$ cat src/rtl/mdac_pkg.sv
// -----------------------------------------------------------------------------
// mdac_pkg
//   Shared definitions for the mdac datapath blocks.
//   - state_t      : control state encoding for the shift-and-add multiplier.
//                    2'b11 is not a legal state; the FSM recovers to S_IDLE
//                    from it on the next clock edge.
//   - DEFAULT_WIDTH: default operand width used by the multiplier.
// -----------------------------------------------------------------------------
package mdac_pkg;

  localparam int DEFAULT_WIDTH = 4;

  typedef enum logic [1:0] {
    S_IDLE = 2'b00,
    S_RUN  = 2'b01,
    S_DONE = 2'b10
  } state_t;

endpackage : mdac_pkg

$ cat src/rtl/mul_iter_counter.sv
// -----------------------------------------------------------------------------
// mul_iter_counter
//   Iteration counter for the shift-and-add multiplier. Counts the RUN steps
//   and flags the step on which the final multiplier bit is consumed.
//
//   Parameters:
//     WIDTH  - number of iterations per operation (operand width)
//     CW     - counter width; must be able to hold WIDTH
//   Ports:
//     clk    - system clock, rising edge
//     reset  - synchronous active-high reset, clears the count
//     clear  - synchronous clear (new operation accepted)
//     enable - advance the count by one
//     last   - high while count == WIDTH-1 (final iteration)
// -----------------------------------------------------------------------------
module mul_iter_counter #(
  parameter int WIDTH = 4,
  parameter int CW    = $clog2(WIDTH) + 1
) (
  input  logic clk,
  input  logic reset,
  input  logic clear,
  input  logic enable,
  output logic last
);

  logic [CW-1:0] count;

  // NOTE: clocked state is always written with non-blocking assignments so
  // every register samples the pre-edge values of its neighbours.
  always_ff @(posedge clk) begin
    if (reset) begin
      count <= '0;
    end else if (clear) begin
      count <= '0;
    end else if (enable) begin
      count <= count + 1'b1;
    end
  end

  assign last = (count == CW'(WIDTH - 1));

endmodule : mul_iter_counter

$ cat src/rtl/shift_add_mul.sv
// -----------------------------------------------------------------------------
// shift_add_mul
//   Sequential unsigned shift-and-add multiplier. An operation is accepted on
//   start while idle, then one multiplier bit is consumed per clock for WIDTH
//   clocks. The full 2*WIDTH-bit product is published on the edge that enters
//   DONE, where a single-cycle done strobe is raised.
//
//   Parameters:
//     WIDTH   - operand width, 2..16
//     CW      - iteration counter width (derived, do not override)
//   Ports:
//     clk     - system clock, rising edge
//     reset   - synchronous active-high reset, highest priority
//     start   - request pulse, only sampled in IDLE
//     a       - multiplicand, captured on accepted start
//     b       - multiplier, captured on accepted start
//     busy    - high in RUN and DONE
//     done    - one-cycle strobe, product valid and freshly updated
//     product - last completed result, held until the next completion
// -----------------------------------------------------------------------------
module shift_add_mul
  import mdac_pkg::*;
#(
  parameter  int WIDTH = DEFAULT_WIDTH,
  localparam int CW    = $clog2(WIDTH) + 1
) (
  input  logic                 clk,
  input  logic                 reset,
  input  logic                 start,
  input  logic [WIDTH-1:0]     a,
  input  logic [WIDTH-1:0]     b,
  output logic                 busy,
  output logic                 done,
  output logic [2*WIDTH-1:0]   product
);

  state_t               state;
  logic [2*WIDTH-1:0]   mcand;
  logic [WIDTH-1:0]     mplier;
  logic [2*WIDTH-1:0]   acc;
  logic [2*WIDTH-1:0]   acc_next;
  logic                 accept;
  logic                 last;

  // A new operation is only taken while idle; start in RUN/DONE is ignored.
  assign accept = (state == S_IDLE) && start;

  // Accumulator value after the current step, including this step's add.
  // Used both for the running sum and for the final product, so the product
  // captured on the last step already contains the last partial product.
  assign acc_next = mplier[0] ? (acc + mcand) : acc;

  mul_iter_counter #(
    .WIDTH (WIDTH),
    .CW    (CW)
  ) u_iter_counter (
    .clk    (clk),
    .reset  (reset),
    .clear  (accept),
    .enable (state == S_RUN),
    .last   (last)
  );

  always_ff @(posedge clk) begin
    if (reset) begin
      state   <= S_IDLE;
      mcand   <= '0;
      mplier  <= '0;
      acc     <= '0;
      product <= '0;
    end else begin
      case (state)
        S_IDLE: begin
          if (start) begin
            mcand  <= {{WIDTH{1'b0}}, a};
            mplier <= b;
            acc    <= '0;
            state  <= S_RUN;
          end
        end

        S_RUN: begin
          acc    <= acc_next;
          mcand  <= mcand << 1;
          mplier <= mplier >> 1;
          if (last) begin
            product <= acc_next;
            state   <= S_DONE;
          end
        end

        S_DONE: begin
          state <= S_IDLE;
        end

        // Illegal encoding 2'b11: fall back to IDLE without touching product.
        default: begin
          state <= S_IDLE;
        end
      endcase
    end
  end

  // Moore outputs decoded directly from the state register.
  assign busy = (state == S_RUN) || (state == S_DONE);
  assign done = (state == S_DONE);

endmodule : shift_add_mul

$ cat config.mk
export PLATFORM = asap7
export DESIGN_NAME = shift_add_mul
export DESIGN_NICKNAME = d
export VERILOG_FILES = /design/src/rtl/mdac_pkg.sv /design/src/rtl/mul_iter_counter.sv /design/src/rtl/shift_add_mul.sv
export SDC_FILE = /design/constraint.sdc
export NUM_CORES = 1
export LEC_CHECK = 0
export ABC_AREA = 1
export BUFFER_PORTS_ARGS = -buffer_cell BUFx4_ASAP7_75t_R
export CELL_PAD_IN_SITES_DETAIL_PLACEMENT = 1
export CELL_PAD_IN_SITES_GLOBAL_PLACEMENT = 1
export CORE_MARGIN = 3
export CORE_UTILIZATION = 48
export CORNER = TC
export CTS_BUF_LIST = BUFx2_ASAP7_75t_R BUFx4_ASAP7_75t_R BUFx8_ASAP7_75t_R
export DETAILED_ROUTE_END_ITERATION = 8
export PLACE_DENSITY = 0.88
export REMOVE_ABC_BUFFERS = 1
export SYNTH_ARGS = -nofsm -noshare
export SYNTH_HDL_FRONTEND = slang
export SYNTH_HIERARCHICAL = 1
export SYNTH_MINIMUM_KEEP_SIZE = 0
export SYNTH_SLANG_ARGS = --single-unit
$ cat constraint.sdc
# times in ps, capacitances in fF
create_clock -name clk -period 351 [get_ports clk]
set_clock_uncertainty 10 [all_clocks]
set_input_delay 70.2 -clock clk [delete_from_list [all_inputs] [get_ports clk]]
set_output_delay 70.2 -clock clk [all_outputs]
set_load 2 [all_outputs]
# Word level (Yosys, flattened, before mapping)

Index checks and enable logic that the tools add are counted.

Input bits: 11
Output and inout port bits: 10
Register bits after elaboration: 33
Word-level logic and storage cells: 31

Reduce and logical (&&, ||, !) cells: 8
Multiplexer cells: 10
Add/sub/neg operators: 2
Eq/ne operators: 5

Operators with widths:

| kind                  | count |
|---|---|
| $pmux W8 S2           | 2 |
| $mux W8               | 3 |
| $add A8 B8 Y8         | 1 |
| $pmux W4 S2           | 1 |
| $reduce_and A2 Y1     | 3 |
| $mux W2               | 2 |
| $mux W4               | 1 |
| $ne A2 B2 Y1 const B  | 2 |
| $pmux W2 S2           | 1 |
| $add A3 B1 Y3 const B | 1 |
| $eq A3 B2 Y1 const B  | 1 |
| $eq A2 B1 Y1 const B  | 1 |
| $eq A2 B2 Y1 const B  | 1 |
| $logic_not A2 Y1      | 1 |
| $reduce_bool A2 Y1    | 1 |
| $reduce_or A2 Y1      | 1 |
| $logic_and A1 B1 Y1   | 1 |
| $logic_or A1 B1 Y1    | 1 |

# Logic depth before layout (Yosys ltp)

Gate-level depths: netlist of the first run.

Depth in word-level cells: 3
Gate-level depth with buffers: 10
Gate-level depth less buffers: 9

# Hierarchy

Netlist of the first run, hierarchy kept.

By module, submodules not included:

| module           | sequential area each (sq um) | instances | cells each | area each (sq um) |
|---|---|---|---|---|
| shift_add_mul    | 8.748                        | 1         | 236        | 28.898 |
| mul_iter_counter | 0.875                        | 1         | 19         | 2.537 |

# Worst setup path before layout of the first run

Ideal clock, no wire load.

Path type: register to register
Start point: register acc[1]
End point: register acc[4]
Buffers on the path: 1
Slack: 73.7 ps
Period minus slack after synthesis: 277.3 ps
Arrival: 245.7 ps
Data required time: 319.4 ps
Cell stages (with the launch flop): 11
Library setup time: 21.6 ps
Cell sequence: DFFHQNx1 -> BUFx2 -> INVx1 -> FAx1 -> INVx1 -> NAND2x2 -> AND2x4 -> NAND2x1 -> AOI21x1 -> OAI21x1 -> AOI21x1

Cells in the longest elaborated chain, start to end: 3

Ends and longest elaborated chain:

| item                   | RTL line            | RTL |
|---|---|---|
| from (decl)            | shift_add_mul.sv:40 | `logic [2*WIDTH-1:0] acc;` |
| from (signal assigned) | shift_add_mul.sv:83 | `acc <= acc_next;` |
| $add A8 B8 Y8          | shift_add_mul.sv:51 | `assign acc_next = mplier[0] ? (acc + mcand) : acc;` |
| $mux W8                | shift_add_mul.sv:51 |  |
| $pmux W8 S2            | shift_add_mul.sv:72 | `case (state)` |

Every way passes these cells.
A chain may end at the register's enable or synchronous reset.

# Worst setup path in the final report of the first run

Start point: register state[0]
End point: output busy

Cells in the longest elaborated chain, start to end: 2
Elaborated cells on any way between the ends: 3
Those cells by class: eq/ne: 2; reduce/logical: 1

Ends and longest elaborated chain:

| item                                         | RTL line             | RTL |
|---|---|---|
| from (decl)                                  | shift_add_mul.sv:37  | `state_t state;` |
| from (signal assigned)                       | shift_add_mul.sv:66  | `state <= S_IDLE;` |
| from (signal assigned)                       | shift_add_mul.sv:78  | `state <= S_RUN;` |
| from (signal assigned)                       | shift_add_mul.sv:88  | `state <= S_DONE;` |
| $eq A2 B1 Y1 or $eq A2 B2 Y1 (tied branches) | shift_add_mul.sv:105 | `assign busy = (state == S_RUN) \|\| (state == S_DONE);` |
| $logic_or A1 B1 Y1 *                         | shift_add_mul.sv:105 |  |
| to (decl)                                    | shift_add_mul.sv:32  | `output logic busy,` |

Mark *: on every way between the ends. The rest lies on a longest branch, timed or not.

==> reports/results.ini, run 1 <==
[yosys]
netlist_instances=255
seq_area_frac_synth_pct=30.6
async_flop_share_pct=0
yosysWarnings=33
ys_seq_elements=33
synth_cell_types=31
synth.avg_cell_area_sq_um=0.123
ys.flop_type=DFFHQNx1
syn_area_sq_um=31.4

[worst_setup_path]
crit_type=register to output pin
critPathArrivalTime_ps=253
critPathLaunch=state[0]
cp-end-kind=output pin
path_max_fanout=7
r2r_end=product[4]
cp_data_required_time_ps=271
r2r_slack_ps=50
critPathCapture=busy
reg2regPathDepth=9
critPathLaunchType=register
reg2reg_from=acc[1]

[grt]
gr-usage-all-layers_pct=3.78
grt_pass1_wl_microns=975
grt_start_max_net_pins=17
overflow=0
grt_pass1_vias=2065

[power]
clock_power_share_pct=27.9
p_int_mw=0.152
leakagePower_nw=31.9
sw_frac_of_total_pct=29.1
p_sw_mw=0.0623
power_per_cell_area_nw_per_um2=6150
power_mw=0.214
pwr-share-seq_pct=55.7
combPwrFrac_pct=16.4
peakVddDrop_v=0.00157

[floorplan]
coreArea_sq_um=63.0
num_rows=29
dieArea_sq_um=199
die_x_microns=14.1
die_y_microns=14.1
start_util_pct=49.9
ios=21

[drt]
top_layer_used=M5
routedWlPerCell_microns=1.77
vias=2021
finalWirelength_microns=592
wl_m2_microns=230
drt_iter0_drc=40
drt-pass1-iter-count=2
m4_length_microns=45
routed_via_density=6.05
ant_nets=0
m3_length_microns=298
route.detailed.drc=0

[placement]
place_inst=326
port-buffer-count=20
dp_hpwl_microns=477
gp_congestion=0.527

[clock_tree]
cts_setup_buffers=0
clk_path_buf_depth=2
htree_levels=2
clk_pin_slew_ps=32
clkSinkCount=33
insertion_delay_ps=52
cts_tree=done
cts-resized-gates=0
clk_root_buffer_cell=BUFx2
cts_buffers=5
hold_buffers=0

[layout]
area_growth_pct=10.9
drive_gt1_share_pct=30.8
instances_no_fill=334
num_antenna_cells=0
mostFrequentLayoutCell=INVx1
layout_common_cells=35 x INVx1, 33 x DFFHQNx1, 27 x NOR2x1
final_nets=287

[sta]
rsz0062_at_grt=false
maxSlewViolCount=0
period_minus_slack_ps=333
setup_viol=0
tightest_slew_ps=102
finalHoldViolations=0
period_share_pct=95.0
tns_ps=0
max_slew_margin_pct=68.0
max_freq_mhz=3000

[status]
status=finished, final reports clean

[flow_run]
drv_cap=0

[min_path]
hold_path_class=input port to register

metrics by stage:
step | worst slack, ps | utilization [%] | hold WS, ps | area (sq um)
CTS | 13.8 | 55.3 | 36.6 | 34.9
detailed placement | 50.8 | 54.4 | 50.1 | 34.3
global route | 6.21 | 55.3 | 35.6 | 34.9
global placement | 58.9 | 54.4 | 50.8 | 34.3
floorplan | 22.4 | - | 47.5 | 29.9
finish | 17.6 | 55.3 | 39.0 | 34.9
layer usage:
layer  track usage [%]  up-vias
M3                7.82       44
M5                1.10        0
M1                   -      855
M6                   0        0
M7                   0        -
M4                1.90       16
M2                7.47     1106
critical path, stage by stage, from the launching register on:
cell      delay, ps
DFFHQNx1         69
NOR2x1           42
BUFx3            38
OR2x2            25
BUFx4            27
cells in the mapped netlist (2+ instances only):
master	n	area, sq um
AND2x2	9	0.787
AND3x1	5	0.437
AO21x1	17	1.49
AO21x2	2	0.204
AO32x1	3	0.350
AOI21x1	21	2.45
AOI221x1	3	0.612
BUFx2	5	0.365
BUFx3	3	0.262
BUFx6f	6	0.875
DFFHQNx1	33	9.62
INVx1	35	1.53
INVx2	2	0.117
NAND2x1	20	1.75
NAND2x2	2	0.292
NAND3x1	4	0.642
NOR2x1	27	2.36
NOR2x2	7	1.02
OA211x2	3	0.350
OA21x2	11	1.12
OAI21x1	14	1.63
OAI22x1	4	0.583
OR2x2	6	0.525
XNOR2x1	3	0.525
XNOR2x2	2	0.321
XOR2x2	3	0.481
worst min-delay path by stage:
stage	startpoint	to	slack [ps]	cells past startpoint
3_3_place_gp	mplier[1]	mplier[1]	51	1
3_5_place_dp	mplier[1]	mplier[1]	50	1
2_1_floorplan	mplier[1]	mplier[1]	47	1
6_report	reset	acc[2]	39	2
5_1_grt	reset	acc[7]	36	2
4_1_cts	reset	acc[2]	37	2
power by group through the flow:
stage	clock network [mW]	logic [mW]	registers, mW
floorplan	0	0.0246	0.125
global placement	0	0.0350	0.124
detailed placement	0	0.0354	0.124
CTS	0.0609	0.0356	0.119
global route	0.0645	0.0369	0.120
finish	0.0598	0.0352	0.119
flip-flops by register name, summed over array words and instances (netlist names):
signal                cells
acc                       8
mcand                     8
mplier                    4
product                   8
state                     2
u_iter_counter/count      3
cells by family (layout without fill, tap and decap cells):
logic type / count (synthesis) / after routing / synth area share, %
and+or+nand+nor: 81 / 81 / 25.3
AOI/OAI and AO/OA: 80 / 80 / 28.9
adders and majority gates: 1 / 1 / 0.649
buffers and inverters: 52 / 73 / 10.3
xor gates and xnor gates: 8 / 8 / 4.22
DFF: 33 / 33 / 30.6
layout make-up:
type                            instances  area [sq um]
Multi-Input combinational cell        170          18.6
Inverter                               38          1.74
Sequential cell                        33          9.62
Timing Repair Buffer                   27          2.65
Clock buffer                            8         0.583
Tap cell                               58          1.69
Fill cell                             487          28.1
Power figures use the tool's default switching activity.
==> run 2, diff against run 1 <==
Settings changed: CORE_MARGIN 3 to 0.5, CORE_UTILIZATION 48 to 44, PLACE_DENSITY 0.88 to 0.85.
Clock period 351 ps to 270 ps, I/O delays scaled along.
==> reports/results.ini, run 2 (synthesis results as in run 1) <==
[min_path]
worstHoldStart=b[1]
hold_path_class=input port to register
min_to=mplier[1]
whs_path_depth=3

[drt]
ant_nets=0
drt_iter0_drc=21
routed_via_density=6.16
vias=2199
m3_length_microns=320
drt-pass1-iter-count=2
route.detailed.drc=0
wl_m2_microns=222
m4_length_microns=30
finalWirelength_microns=580
routedWlPerCell_microns=1.62

[worst_setup_path]
cpPeakStageDelay_ps=68
crit_type=register to register
cp-end-kind=register
critPathArrivalTime_ps=299
critPathLaunch=mcand[0]
reg2regPathDepth=9
crit_top_cell=AOI21x1
reg2reg_from=mcand[0]
worstPathCellList=NOR2x2 -> FAx1 -> INVx1 -> NAND2x2 -> AND2x4 -> NAND2x1 -> AOI21x1 -> OAI21x1 -> AOI21x1
path_max_fanout=3
r2r_slack_ps=-1
r2r_end=acc[4]
critPathLaunchType=register
slowest_stage=DFFHQNx1
cp_data_required_time_ps=298

[flow_run]
drv_cap=0

[layout]
area_growth_pct=16.9
layout_common_cells=33 x INVx1, 33 x DFFHQNx1, 28 x BUFx3
instances_no_fill=357
reg_top3=acc: 8 flops, mcand: 8 flops, product: 8 flops
fillers=521
num_antenna_cells=0
fin_util_pct=52.5
drive_gt1_share_pct=36.3
final_nets=308

[clock_tree]
clkSinkCount=33
clk_root_buffer_cell=BUFx2
cts_buffers=5
cts_tree=done
htree_levels=2
insertion_delay_ps=52
clk_path_buf_depth=2
clk_pin_slew_ps=31

[sta]
max_slew_margin_pct=68.2
maxSlewViolCount=0
setup_viol=1
setup_ws_ps=-1.25
period_minus_slack_ps=271
max_freq_mhz=3690
whs_ps=25.6
tightest_slew_ps=102
finalHoldViolations=0
period_share_pct=100
rsz0062_at_grt=true

[placement]
gp_congestion=0.554
dp_hpwl_microns=474
port-buffer-count=20
place_inst=348

[power]
power_per_cell_area_nw_per_um2=7510
peakVddDrop_v=0.00202
leakagePower_nw=35.4

[floorplan]
die_x_microns=9.45
ios=21
die_y_microns=9.45
start_util_pct=44.9
coreArea_sq_um=70.1
dieArea_sq_um=89.3
num_rows=31

[grt]
grt_start_max_net_pins=17
overflow=0
gr-usage-all-layers_pct=8.91
grt_pass1_vias=2295
grt_pass1_wl_microns=1000

[status]
status=finished, violations left
violations=negative setup slack

[run 2: cell count changes in the layout (fill, tap and decap cells not counted), moves of 2 or more]
cell and delta:
INVx2 +3, BUFx3 +21, BUFx2 -3, INVx1 -2
[run 2: cell type report]
type | instances | area, sq um | area share [%]
multi-input combinational | 170 | 18.6 | 50.7
tap | 62 | 1.81 | 4.92
timing repair buffer | 48 | 4.51 | 12.3
sequential | 33 | 9.62 | 26.2
clock inverter | 1 | 0.0583 | 0.159
inverter | 38 | 1.76 | 4.80
clock buffer | 5 | 0.365 | 0.992
[run 2: worst max-delay path by stage]
stage / endpoint / slack [ps] / cells after the start
after floorplan: mcand[2] / -59 / 7
after global placement: product[4] / 7 / 9
after detailed placement: acc[4] / -0.3 / 9
after CTS: acc[4] / -0.5 / 9
after global routing: acc[4] / -12 / 9
final: acc[4] / -1 / 9
[run 2: report_power, final]
group          internal [mW]  switching, mW
registers              0.149        0.00448
clock network         0.0200         0.0490
logic                 0.0239         0.0300
total                  0.193         0.0835
[run 2: through the flow]
| step | TNS (ps) | power (mW) | worst slack, ps | cell area [sq um] |
|---|---|---|---|---|
| 4_1_cts | -0.488 | 0.276 | -0.488 | 36.7 |
| 3_5_place_dp | -0.316 | 0.212 | -0.316 | 36.0 |
| 2_1_floorplan | -706 | 0.194 | -58.6 | 29.9 |
| 3_3_place_gp | 0 | 0.211 | 6.89 | 36.0 |
| 6_report | -1.25 | 0.276 | -1.25 | 36.8 |
| 5_1_grt | -40.8 | 0.282 | -12.2 | 36.8 |
[run 2: timing repair]
| item | in CTS | in global routing |
|---|---|---|
| hold buffers | 0 | 0 |
| resized for setup | 3 | 1 |
| setup endpoints to repair | 2 | 6 |
| endpoints found under the hold margin | 0 | 0 |
| pin swaps | 1 | 3 |
| setup buffers | 2 | 1 |
[run 2: critical path: cells and delay by family, from the launching register on]
family	cells	cell delay (ps)
AO/OA/AOI/OAI	3	45
flip-flops	1	68
buffers and inverters	1	30
adder cells (fa/ha/maj)	1	30
AND/OR/NAND/NOR	4	74
[run 2: metal layers]
metal  vias up  part of all wire [%]  global-route usage (%)
M2        1217                    38                    18.3
M4          17                   5.2                    2.09
M5           0                   1.2                    1.40
M3          71                    55                    20.7
M7           -                     0                       0
M1         894                     -                       -
M6           0                     0                       0
